File: src/rtl/piso_serializer_pkg.sv
// Shared types and helpers for the parallel-in serial-out transmitter.
// Latency: n/a (declarations only).
// Backpressure: n/a.
package piso_pkg;

    localparam int DEF_WIDTH = 4;

    typedef enum logic {
        IDLE  = 1'b0,
        SHIFT = 1'b1
    } state_e;

    // Bit counter width: enough to index WIDTH bits, never narrower than 1.
    function automatic int cnt_width(input int width);
        return (width <= 1) ? 1 : $clog2(width);
    endfunction

endpackage

File: src/rtl/piso_serializer_shreg.sv
// WIDTH-bit load/shift register; bit_out is the MSB (dir=1) or LSB (dir=0) of the held word.
// Latency: load or shift takes effect at the next rising edge; bit_out comes straight from a flop.
// Backpressure: none; load has priority over shift, and vacated bits fill with zero.
module piso_shreg
    import piso_pkg::*;
#(
    parameter int WIDTH = DEF_WIDTH
) (
    input  logic             clk,
    input  logic             rst,
    input  logic             load,
    input  logic             shift,
    input  logic [WIDTH-1:0] d,
    input  logic             dir,
    output logic             bit_out
);

    logic [WIDTH-1:0] sr_q;
    logic [WIDTH-1:0] sr_d;

    // Next word: capture on load, else move toward the output end with zero fill.
    always_comb begin
        sr_d = sr_q;
        if (load) begin
            sr_d = d;
        end else if (shift) begin
            sr_d = dir ? (sr_q << 1) : (sr_q >> 1);
        end
    end

    // Word register with synchronous reset.
    always_ff @(posedge clk) begin
        if (rst) begin
            sr_q <= '0;
        end else begin
            sr_q <= sr_d;
        end
    end

    assign bit_out = dir ? sr_q[WIDTH-1] : sr_q[0];

endmodule

File: src/rtl/piso_serializer.sv
// Parallel-in serial-out transmitter: accepts a word on valid/ready, sends it one bit per clock with first/last strobes.
// Latency: first bit visible 1 cycle after the accept edge; a frame lasts exactly WIDTH cycles.
// Backpressure: load_ready is low while a frame is mid-flight and rises on its last bit, allowing gapless frames.
module piso_serializer
    import piso_pkg::*;
#(
    parameter int WIDTH     = DEF_WIDTH,
    parameter int MSB_FIRST = 1,
    parameter int CNT_W     = 8
) (
    input  logic             clk,
    input  logic             rst,
    input  logic             load_valid,
    input  logic [WIDTH-1:0] I_par,
    output logic             load_ready,
    output logic             ser_out,
    output logic             ser_valid,
    output logic             ser_first,
    output logic             ser_last,
    output logic [CNT_W-1:0] frame_count
);

    localparam int CW = cnt_width(WIDTH);
    // Counter value of the bit just before the last one.
    localparam logic [CW-1:0] PRE_LAST = CW'((WIDTH > 1) ? (WIDTH - 2) : 0);

    state_e           state_q, state_d;
    logic [CW-1:0]    cnt_q, cnt_d;
    logic             valid_q, valid_d;
    logic             first_q, first_d;
    logic             last_q, last_d;
    logic [CNT_W-1:0] fcnt_q, fcnt_d;
    logic             sr_load;
    logic             sr_shift;
    logic             accept;

    assign load_ready = (state_q == IDLE) || (state_q == SHIFT && last_q);
    assign accept     = load_valid && load_ready;

    // Next-state, framing strobes and shift-register control.
    always_comb begin
        state_d  = state_q;
        cnt_d    = cnt_q;
        valid_d  = valid_q;
        first_d  = 1'b0;
        last_d   = last_q;
        fcnt_d   = fcnt_q;
        sr_load  = 1'b0;
        sr_shift = 1'b0;
        case (state_q)
            IDLE: begin
                if (accept) begin
                    state_d = SHIFT;
                    cnt_d   = '0;
                    valid_d = 1'b1;
                    first_d = 1'b1;
                    last_d  = (WIDTH == 1);
                    sr_load = 1'b1;
                end
            end
            SHIFT: begin
                if (last_q) begin
                    fcnt_d = fcnt_q + CNT_W'(1);
                    if (accept) begin
                        cnt_d   = '0;
                        first_d = 1'b1;
                        last_d  = (WIDTH == 1);
                        sr_load = 1'b1;
                    end else begin
                        // The final shift pushes out the last bit, leaving ser_out at 0.
                        state_d  = IDLE;
                        cnt_d    = '0;
                        valid_d  = 1'b0;
                        last_d   = 1'b0;
                        sr_shift = 1'b1;
                    end
                end else begin
                    cnt_d    = cnt_q + CW'(1);
                    last_d   = (cnt_q == PRE_LAST);
                    sr_shift = 1'b1;
                end
            end
            default: begin
                state_d = IDLE;
            end
        endcase
    end

    // State and framing registers; reset drops any frame in progress.
    always_ff @(posedge clk) begin
        if (rst) begin
            state_q <= IDLE;
            cnt_q   <= '0;
            valid_q <= 1'b0;
            first_q <= 1'b0;
            last_q  <= 1'b0;
            fcnt_q  <= '0;
        end else begin
            state_q <= state_d;
            cnt_q   <= cnt_d;
            valid_q <= valid_d;
            first_q <= first_d;
            last_q  <= last_d;
            fcnt_q  <= fcnt_d;
        end
    end

    piso_shreg #(
        .WIDTH (WIDTH)
    ) u_shreg (
        .clk     (clk),
        .rst     (rst),
        .load    (sr_load),
        .shift   (sr_shift),
        .d       (I_par),
        .dir     (MSB_FIRST != 0),
        .bit_out (ser_out)
    );

    assign ser_valid   = valid_q;
    assign ser_first   = first_q;
    assign ser_last    = last_q;
    assign frame_count = fcnt_q;

endmodule
File: config.mk
export PLATFORM = asap7
export DESIGN_NAME = piso_serializer
export DESIGN_NICKNAME = d
export VERILOG_FILES = /design/src/rtl/piso_serializer_pkg.sv /design/src/rtl/piso_serializer_shreg.sv /design/src/rtl/piso_serializer.sv
export SDC_FILE = /design/constraint.sdc
export NUM_CORES = 1
export LEC_CHECK = 0
export ABC_CLOCK_PERIOD_IN_PS = 290
export BUFFER_PORTS_ARGS = -buffer_cell BUFx2_ASAP7_75t_R
export CAP_MARGIN = 20
export CORE_MARGIN = 3
export CORE_UTILIZATION = 50
export CORNER = TC
export DETAILED_ROUTE_END_ITERATION = 16
export HOLD_SLACK_MARGIN = 15.0
export PLACE_DENSITY = 0.85
export SLEW_MARGIN = 20
export SYNTH_ARGS = -nofsm -noshare
export SYNTH_HDL_FRONTEND = slang
export SYNTH_SLANG_ARGS = --single-unit
File: constraint.sdc
# times in ps, capacitances in fF
create_clock -name clk -period 290 [get_ports clk]
set_input_delay 29 -clock clk [delete_from_list [all_inputs] [get_ports clk]]
set_output_delay 29 -clock clk [all_outputs]
set_load 5 [all_outputs]
## Word-level counts from Yosys, hierarchy flattened

Index checks and enable logic that the tools add are counted.

| operators by class | value |
|---|---|
| $add $sub $neg | 2 |
| equal/unequal tests | 4 |
| mux-type cells | 20 |
| bitwise logic cells | 1 |
| reduce and logical (&&, ||, !) cells | 6 |

Operators by type and width:

| cell | count |
|---|---|
| $mux 1 | 11 |
| $add 8x1->8 const B | 1 |
| $mux 4 | 2 |
| $pmux 1 s2 | 4 |
| $mux 2 | 2 |
| $ne 2x2->1 const B | 2 |
| $pmux 2 s2 | 1 |
| $reduce_and 3->1 | 1 |
| $add 2x1->2 const B | 1 |
| $eq 2x2->1 const B | 1 |
| $logic_and 1x1->1 | 2 |
| $ne 2x1->1 const B | 1 |
| $reduce_and 2->1 | 1 |
| $reduce_bool 2->1 | 1 |
| $logic_or 1x1->1 | 1 |
| $not 1->1 | 1 |

| word-level totals | value |
|---|---|
| register bits after elaboration | 18 |
| input bits | 7 |
| output and inout bits | 13 |
| word-level logic and storage cells | 40 |

## Logic depth before layout (Yosys ltp)

Gate-level depths: netlist (run 1).

| logic depth | value |
|---|---|
| depth in word-level cells | 8 |
| mapped depth | 5 |
| mapped depth without buffers | 5 |

## By module

A second synthesis (run 1) with hierarchy kept.

| second synthesis, totals | value |
|---|---|
| cell total of the unflattened synthesis | 105 |
| area total of the unflattened synthesis | 13.195 sq um |

Modules (own cells, without submodules):

| module | instances | cells each | area each (sq um) | seq. area each (sq um) |
|---|---|---|---|---|
| piso_serializer | 1 | 74 | 9.594 | 4.082 |
| piso_shreg | 1 | 31 | 3.601 | 1.166 |

## Worst setup path after synthesis (run 1)

Ideal clock, no wire load.

| timing path | value |
|---|---|
| path type | reg2reg |
| from | reg last_q, in the netlist ser_last |
| to | reg fcnt_q[7], in the netlist frame_count[7] |
| library setup time | 14.9 ps |
| data arrival time | 225.9 ps |
| data required time | 275.1 ps |
| setup slack | 49.2 ps |
| stages on the path, launching flop included | 5 |
| path buffers | 0 |
| clock period less this slack | 240.8 ps |
| path through | DFFHQNx1 -> OR5x1 -> OR5x1 -> XNOR2x1 -> AND2x4 |

| on the way | value |
|---|---|
| longest elaborated chain between the ends | 1 |

Ends and longest elaborated chain:

| element | line | RTL |
|---|---|---|
| start: declaration | piso_serializer.sv:31 | `logic last_q, last_d;` |
| start signal: assignment | piso_serializer.sv:103 | `last_q <= last_d;` |
| $reduce_and 2->1 (no line) | -- |  |
| end signal: assignment | piso_serializer.sv:104 | `fcnt_q <= fcnt_d;` |
| end: declaration | piso_serializer.sv:32 | `logic [CNT_W-1:0] fcnt_q, fcnt_d;` |

Every way passes these cells.
A chain may end at the register's enable or synchronous reset.

## Worst setup path in the final report (run 1)

| timing path | value |
|---|---|
| from | reg state_q |
| to | out load_ready |

| on the way | value |
|---|---|
| longest elaborated chain between the ends | 2 |
| elaborated cells on any way between the ends | 3 |
| classes of those cells | bitwise (1); reduce/logical (2) |

Ends and longest elaborated chain:

| element | line | RTL |
|---|---|---|
| start: declaration | piso_serializer.sv:27 | `state_e state_q, state_d;` |
| start signal: assignment | piso_serializer.sv:99 | `state_q <= state_d;` |
| $logic_and 1x1->1 / $not 1->1 (equally long branches) | -- |  |
| $logic_or 1x1->1 (*) | piso_serializer.sv:37 | `assign load_ready = (state_q == IDLE) \|\| (state_q == SHIFT && last_q);` |
| end: declaration | piso_serializer.sv:15 | `output logic load_ready,` |

Every way passes the cells marked *; elsewhere a longest branch is shown, timed or not.

==> flow_metrics.tcl, run 1 <==
set metrics [dict create \
    fin_crit_sh_pct 93.5 \
    hp-class "in2reg" \
    synth_common_cells "INVx1 (20), DFFHQNx1 (18), OA211x2 (6)" \
    grt_pass1_wl_um 393 \
    nets 126 \
    dp_hpwl_um 199 \
    drt_iter0_markers 12 \
    r2r-start "frame_count[1]" \
    drt_pre_antenna_iters 3 \
    grt-ovfl-total 0 \
    drc 0 \
    via_per_inst 5.63 \
    fin_util_pct 66.4 \
    syn2layout_area_growth_pct 25.3 \
    tightest_slew_ps 94.6 \
    cp.required_ps 261 \
    power_w 0.000137 \
    tritoncts "built" \
    hold_viol_final 0 \
    dpl_worst_slack_ps 49.7 \
    die_y_um 10.8 \
    worst_setup_path_start_kind "flop" \
    setup_tns_ps 0 \
    dieArea_um2 117 \
    syn-num-nets 99 \
    synth.area.top_cells "DFFHQNx1 (45%), INVx1 (7.5%), OA211x2 (6.0%), AND2x2 (3.7%), AND3x1 (3.7%)" \
    status "completed" \
    grt.total_usage_pct 2.55 \
    cp_max_fo 8 \
    rows 17 \
    cts_setup_buffers 0 \
    grtUsagem4_pct 1.82 \
    netlist.area_leader.share_pct 44.9 \
    crit_start "state_q" \
    pin_count 20 \
    cts_buffer_depth 2 \
    crit_type "reg2out" \
    worst_slack_ps 18.7 \
    clkSinkCount 18 \
    routedWlPerCell_um 1.58 \
    clock_latency_ps 45 \
    synth_cell_types 22 \
    worst_ep_arrival_time_ps 242 \
    drv_cap 0 \
    async_flop_share_pct 0 \
    core-area_um2 22.1 \
    ys_ff_latch 18 \
    post_dp_cell_area_um2 14.0 \
    yosysTopAreaCell "DFFHQNx1" \
    use_m3_pct 5.20 \
    place.gp.congestion 0.491 \
    peakVddDrop_v 0.00387 \
    top_usage_layer "M3" \
    yosys_warnings 1 \
    cpMaxStageDelayCell "DFFHQNx1" \
    power.leakage_nw 13.1 \
    min_from "I_par[0]" \
    synthCells 92 \
    setup_viol 0 \
    port_buffers 19 \
    power_density_mw_per_mm2 9380 \
    antenna_cells 0 \
    clock.fmax_mhz 3690 \
    timing.slew.headroom_pct 70.5 \
    yosysMostFrequentCell "INVx1" \
    slowest_delay_ps 59 \
    num_vias 855 \
    netlist_area_um2 11.7 \
    totalWireLength_um 240 \
    ant_nets 0 \
    htreeDepth 1 \
    period_needed_ps 271 \
    stdcell_area_um2 14.7 \
    cp-end-kind "output port" \
    yosysSeqAreaShare_pct 44.9 \
    start_util_pct 53.0 \
    grt_pass1_vias 867 \
    use_m2_pct 4.55 \
    clockRootBuffer "BUFx2" \
    ctsResizeCount 0 \
    die_x_um 10.8 \
    synth.avg_cell_area_um2 0.127 \
    slew_violations 0 \
    crit_top_cell "INVx1" \
    crit_chain "BUFx3 -> INVx1 -> AND2x2 -> INVx1 -> BUFx2" \
    grt_max_degree 15 \
    rsz0062_at_grt "no" \
    synth_ff_type "DFFHQNx1" \
    finClkSkew_ps 3.83 \
    clk_pin_slew_worst_paths_ps 33 \
    cts_made_buffers 3 \
    layout-drive-gt1-share_pct 40.7 \
]
[repair_timing]
item	4_1_cts	5_1_grt
hold buffers	4	0
endpoints found under the setup margin	0	0
hold endpoints to repair	5	0
[power by group]
group / internal (W) / leakage [nW] / switching, W / total, W
combinational: 0.00000908 / 8.78 / 0.0000108 / 0.0000199
sequential: 0.0000760 / 4.00 / 0.00000142 / 0.0000775
clock: 0.0000170 / 0.341 / 0.0000231 / 0.0000400
[registers in the layout, summed over array words and instances (netlist names)]
name,flops
cnt_q,2
ser_first,1
state_q,1
ser_last,1
u_shreg.sr_q,4
frame_count,8
ser_valid,1
[path summary, 6_finish.rpt]
path	endpoint	slack, ps	cells past startpoint
min	u_shreg.sr_q[0]	20	3
min reg2reg	frame_count[2]	69	2
max	load_ready	19	5
max reg2reg	frame_count[5]	48	4
[cell usage in the layout (no fill, tap or decap), types with 3 or more instances in the layout]
cell / instances
BUFx2: 26
OA21x2: 3
OR3x1: 4
DFFHQNx1: 18
NAND2x1: 4
INVx1: 20
AO21x1: 5
OA211x2: 6
AND3x1: 5
AND2x2: 5
NOR2x1: 3
[cell type report]
class / instances / area [µm²]
Fill cell: 125 / 7.41
Multi-Input combinational cell: 51 / 5.35
Sequential cell: 18 / 5.25
Timing Repair Buffer: 25 / 1.85
Tap cell: 34 / 0.991
Inverter: 20 / 0.875
Clock buffer: 4 / 0.335
[logic make-up after synthesis]
logic type | count (synthesis) | share of synthesized area (%)
AND/OR/NAND/NOR | 28 | 22.7
buffers and inverters | 23 | 9.35
AO/OA/AOI/OAI | 20 | 18.8
flip-flops | 18 | 44.9
XOR/XNOR | 3 | 4.24
[worst max-delay path: cells and delay by family, from the launching register on]
| family | cells | cell delay (ps) |
|---|---|---|
| simple gates | 1 | 36 |
| buf+inv | 4 | 100 |
| flops | 1 | 59 |
[through the flow]
step	instances	hold slack [ps]
global route	152	18.7
floorplan	92	48.4
global placement	144	50.3
finish	152	19.6
CTS	152	19.6
detailed placement	144	51.0
[per-layer routing]
metal / vias up / share of wire [%] / wire length (µm)
M1: 352 / - / -
M2: 434 / 33 / 80
M3: 56 / 49 / 117
M4: 13 / 13 / 31
M5: 0 / 4.2 / 10
M6: 0 / 0 / 0
M7: - / 0 / 0
(Power assumes the default switching activity.)
==> inputs of run 2 (changes only) <==
Settings changed: ABC_AREA set to 1.
==> run 2 against run 1 <==
Critical path depth decreased by 2. Sequential power increased by 0.9%. Combinational power is 6% higher. Synthesized area is 5.9% higher. Synthesized cell count increased by 4.3%. Non-clock buffer count unchanged. Total power up 1.2%. Setup slack gained 53 ps. Count of clock-buffer cells in the layout unchanged. Final area is 5.0% higher. Critical path type unchanged.
==> flow_metrics.tcl, run 2 <==
set metrics [dict create \
    clk_pin_slew_worst_paths_ps 31 \
    netlist_area_um2 12.4 \
    start_util_pct 54.9 \
    register_area_um2 5.25 \
    synth_cell_types 22 \
    synth_common_cells "DFFHQNx1 (18), INVx1 (15), NAND2x1 (11), NOR2x1 (11), AO21x1 (7)" \
    die_x_um 11.0 \
    hp-class "in2reg" \
    cp_max_fo 4 \
    yosys_warnings 1 \
    cts_setup_buffers 0 \
    htreeDepth 1 \
    timing.slew.headroom_pct 81.7 \
    drc 0 \
    largest_reg_flops 8 \
    yosysTopAreaCell "DFFHQNx1" \
    finClkSkew_ps 3.36 \
    syn2layout_area_growth_pct 24.3 \
    hold_slack_ps 15.4 \
    netlist.area_leader.share_pct 42.4 \
    fin_crit_sh_pct 75.3 \
    dp.cells 148 \
    cts_made_buffers 3 \
    grt_pass1_wl_um 380 \
    cp.required_ps 261 \
    multi_input_area_um2 6.18 \
    crit_type "reg2out" \
    drv_cap 0 \
    ctsResizeCount 0 \
    dieArea_um2 120 \
    ys_ff_latch 18 \
    drt_iter0_markers 19 \
    worst_slack_ps 71.5 \
    grt.total_usage_pct 2.44 \
    cts_buffer_depth 2 \
    via_per_inst 5.37 \
    grt-ovfl-total 0 \
    fin_util_pct 68.2 \
    dp_hpwl_um 194 \
    hold_viol_final 0 \
    period_needed_ps 218 \
    fin_cells 158 \
    die_y_um 11.0 \
    num_vias 848 \
    place.gp.congestion 0.468 \
    worst_setup_path_start_kind "flop" \
    clkSinkCount 18 \
    worst_ep_arrival_time_ps 189 \
    wl_m2_um 93 \
    grt_pass1_vias 851 \
    syn-num-nets 103 \
    synth.area.top_cells "DFFHQNx1 (42%), NAND2x1 (7.8%), NOR2x1 (7.8%), INVx1 (5.3%), AO21x1 (4.9%)" \
    layout-drive-gt1-share_pct 33.9 \
    power_density_mw_per_mm2 9040 \
    yosysSeqAreaShare_pct 42.4 \
    setup_viol 0 \
    tritoncts "built" \
    async_flop_share_pct 0 \
    slew_violations 0 \
    setup_tns_ps 0 \
    status "completed" \
    pin_count 20 \
    core-area_um2 22.6 \
    antenna_cells 0 \
    drt_pre_antenna_iters 2 \
    clock_latency_ps 45 \
    layout_commonest_cell "BUFx2" \
    rows 17 \
    synth_ff_type "DFFHQNx1" \
    grt_max_degree 11 \
    nFillCells 126 \
    clock.fmax_mhz 4580 \
    clockRootBuffer "BUFx2" \
    yosysMostFrequentCell "DFFHQNx1" \
    dpl_worst_slack_ps 86.7 \
    nets 132 \
    synth.avg_cell_area_um2 0.129 \
    totalWireLength_um 234 \
    synthCells 96 \
    rsz0062_at_grt "no" \
    most-common-layout-cells "BUFx2 (28), DFFHQNx1 (18), INVx1 (15)" \
    peakVddDrop_v 0.00510 \
    ant_nets 0 \
    wl_m3_um 101 \
    cp-end-kind "output port" \
    m4_length_um 26 \
    tightest_slew_ps 58.5 \
    port_buffers 19 \
    routedWlPerCell_um 1.48 \
    power.leakage_nw 12.4 \
]
run 2: cell types whose count changed in the layout (fill, tap and decap cells not counted), moves of 3 or more:
cell | before | now
OR3x1 | 4 | 1
OA211x2 | 6 | 1
NOR2x1 | 3 | 11
NAND2x1 | 4 | 11
OAI21x1 | 2 | 5
AOI21x1 | 1 | 5
AND2x2 | 5 | 1
INVx1 | 20 | 15
run 2: cell type report:
| type | count | share of cell area (%) |
|---|---|---|
| Timing Repair Buffer | 25 | 11.8 |
| Multi-Input combinational cell | 60 | 40.2 |
| Clock buffer | 4 | 2.18 |
| Tap cell | 34 | 6.45 |
| Sequential cell | 18 | 34.1 |
| Inverter | 17 | 5.21 |
run 2: routing by layer:
metal	track usage, %	share of wire (%)
M2	4.96	40
M4	1.70	11
M7	0	0
M5	1.19	5.1
M3	4.17	43
M6	0	0
run 2: per-stage QoR:
stage | power (W) | area [µm²]
4_1_cts | 0.000140 | 15.4
6_report | 0.000139 | 15.4
2_1_floorplan | 0.0000970 | 12.4
5_1_grt | 0.000142 | 15.4
3_3_place_gp | 0.000101 | 14.6
3_5_place_dp | 0.000101 | 14.6
run 2: logic make-up (layout without fill, tap and decap cells):
family,count (synthesis),in the layout,share of synthesized area (%)
DFF,18,18,42.4
AOI/OAI and AO/OA,25,25,22.6
buffers and inverters,18,46,7.66
and+or+nand+nor,35,35,27.3
run 2: critical path, cell delays in order (launching register included):
cell and delay (ps):
DFFHQNx1 73, INVx4 16, NAND2x2 20, BUFx2 34
run 2: worst paths after layout:
path | from | to | slack, ps | cells past startpoint
worst max-delay path | state_q | load_ready | 72 | 3
worst min-delay path | I_par[0] | u_shreg.sr_q[0] | 15 | 3
worst max register to register | state_q | frame_count[4] | 88 | 4
worst min register to register | u_shreg.sr_q[3] | u_shreg.sr_q[3] | 66 | 2
run 2: power by group:
| part | switching [W] | internal, W |
|---|---|---|
| sequential | 0.00000208 | 0.0000762 |
| clock | 0.0000228 | 0.0000170 |
| combinational | 0.0000128 | 0.00000831 |
| total | 0.0000377 | 0.000101 |
run 2: what timing repair did:
item / 4_1_cts / 5_1_grt
hold endpoints to repair: 9 / 0
setup endpoints to repair: 0 / 0
hold buffers: 6 / 0
==> inputs of run 3 (changes only) <==
Settings changed: ABC_AREA 1 to 0, ABC_CLOCK_PERIOD_IN_PS 290 to 205.
Clock period 290 ps to 205 ps, I/O delays scaled along.
==> run 3 against run 2 <==
The run now ends with setup timing unresolved. Final cell count is 4.4% higher. Clock skew is 0.31 ps higher. Count of clock-buffer cells in the layout unchanged. Setup slack worse by 79 ps. Largest cell class unchanged.
==> flow_metrics.tcl, run 3 (synthesis results as in run 1) <==
set metrics [dict create \
    worst_slack_ps -7.39 \
    r2r_setup_slack_ps -7 \
    cp_max_fo 3 \
    clkSinkCount 18 \
    grt.total_usage_pct 2.81 \
    setup_viol 4 \
    wl_m3_um 124 \
    dp_hpwl_um 198 \
    hold_slack_ps 17.3 \
    drc 0 \
    hold_viol_final 0 \
    worst_setup_path_start_kind "flop" \
    min_from "I_par[2]" \
    num_vias 947 \
    drt_pre_antenna_iters 2 \
    violations "setup timing" \
    grt_pass1_wl_um 417 \
    crit_type "reg2reg" \
    routedWlPerCell_um 1.59 \
    rsz0062_at_grt "yes" \
    ff2ff_path_depth 4 \
    min_path_cells 4 \
    hp-class "in2reg" \
    r2r-start "frame_count[0]" \
    crit_start "frame_count[0]" \
    place.gp.congestion 0.478 \
    die_x_um 10.8 \
    antenna_cells 0 \
    port_buffers 19 \
    slew_violations 0 \
    slowest_delay_ps 57 \
    cpMaxStageDelayCell "DFFHQNx1" \
    cp.required_ps 243 \
    period_needed_ps 212 \
    clock.fmax_mhz 4710 \
    timing.rr.end "frame_count[5]" \
    layout_commonest_cell "BUFx2" \
    most-common-layout-cells "BUFx2 (25), DFFHQNx1 (18), INVx1 (17)" \
    clock_latency_ps 46 \
    power_density_mw_per_mm2 12600 \
    fin_crit_sh_pct 104 \
    syn2layout_area_growth_pct 37.9 \
    die_y_um 10.8 \
    status "complete, but fails checks" \
    start_util_pct 53.0 \
    nFillCells 105 \
    worst_ep_arrival_time_ps 251 \
    holdPathEnd "u_shreg.sr_q[2]" \
    finClkSkew_ps 3.67 \
    cts_made_buffers 3 \
    core-area_um2 22.1 \
    grt_pass1_vias 929 \
    dpl_worst_slack_ps -10.6 \
    rows 17 \
    wl_m2_um 85 \
    largest_reg_flops 8 \
    power_w 0.000204 \
    grt-ovfl-total 0 \
    totalWireLength_um 262 \
    pin_count 20 \
    clockRootBuffer "BUFx2" \
    htreeDepth 1 \
    clk_pin_slew_worst_paths_ps 33 \
    cp-end-kind "flop" \
    tightest_slew_ps 95.0 \
    layout-drive-gt1-share_pct 48.9 \
    timing.slew.headroom_pct 70.3 \
    tritoncts "built" \
    power.leakage_nw 15.8 \
    setup_tns_ps -19.2 \
    drv_cap 0 \
    dieArea_um2 117 \
    drt_iter0_markers 8 \
    via_per_inst 5.74 \
    grt_max_degree 15 \
    ant_nets 0 \
    crit_chain "OR5x1 -> OR3x1 -> XNOR2x2 -> AND2x2" \
    peakVddDrop_v 0.00501 \
    m4_length_um 30 \
    cts_buffer_depth 2 \
    nets 139 \
]
run 3: per-stage QoR:
stage          utilization (%)  cell area [µm²]  cells
2_1_floorplan                -             11.7     92
3_3_place_gp              66.8             14.7    152
3_5_place_dp              66.8             14.7    152
4_1_cts                   72.2             15.9    164
5_1_grt                   73.1             16.1    165
6_report                  73.1             16.1    165
run 3: how the worst max path moves through the flow:
stage                                end  slack (ps)
after CTS                 frame_count[5]          -7
after floorplan           frame_count[5]         -27
after global placement    frame_count[5]          -7
after global routing      frame_count[5]         -13
final                     frame_count[5]          -7
after detailed placement  frame_count[5]         -11
run 3: final cells by class:
cell class	instances	area, µm²	share of cell area, %
clock buffers	4	0.335	2.08
multi-input cells	51	5.41	33.5
well taps	34	0.991	6.15
flip-flops and latches	18	5.25	32.5
inverters	20	0.962	5.97
repair buffers	38	3.18	19.7
run 3: what timing repair did:
item,CTS,global route
resized for setup,9,4
hold endpoints to repair,7,0
endpoints found under the setup margin,4,8
hold buffers,5,0
setup buffers,3,1
pin swaps,2,4
run 3: metal layers:
metal  share of wire (%)  vias to the layer above  track usage, %
M1                     -                      378               -
M2                    32                      494            4.87
M3                    47                       59            5.33
M4                    11                       16            1.88
M5                   8.4                        0            1.80
M6                     0                        0               0
M7                     0                        -               0
run 3: report_power, final:
group | total (W) | internal (W) | switching [W]
Clock | 0.0000578 | 0.0000240 | 0.0000338
Sequential | 0.000110 | 0.000108 | 0.00000202
Combinational | 0.0000363 | 0.0000187 | 0.0000176
run 3: critical path: cells and delay by family (launching register included):
family,cells,cell delay (ps)
flops,1,57
xor+xnor,1,32
simple gates,3,115
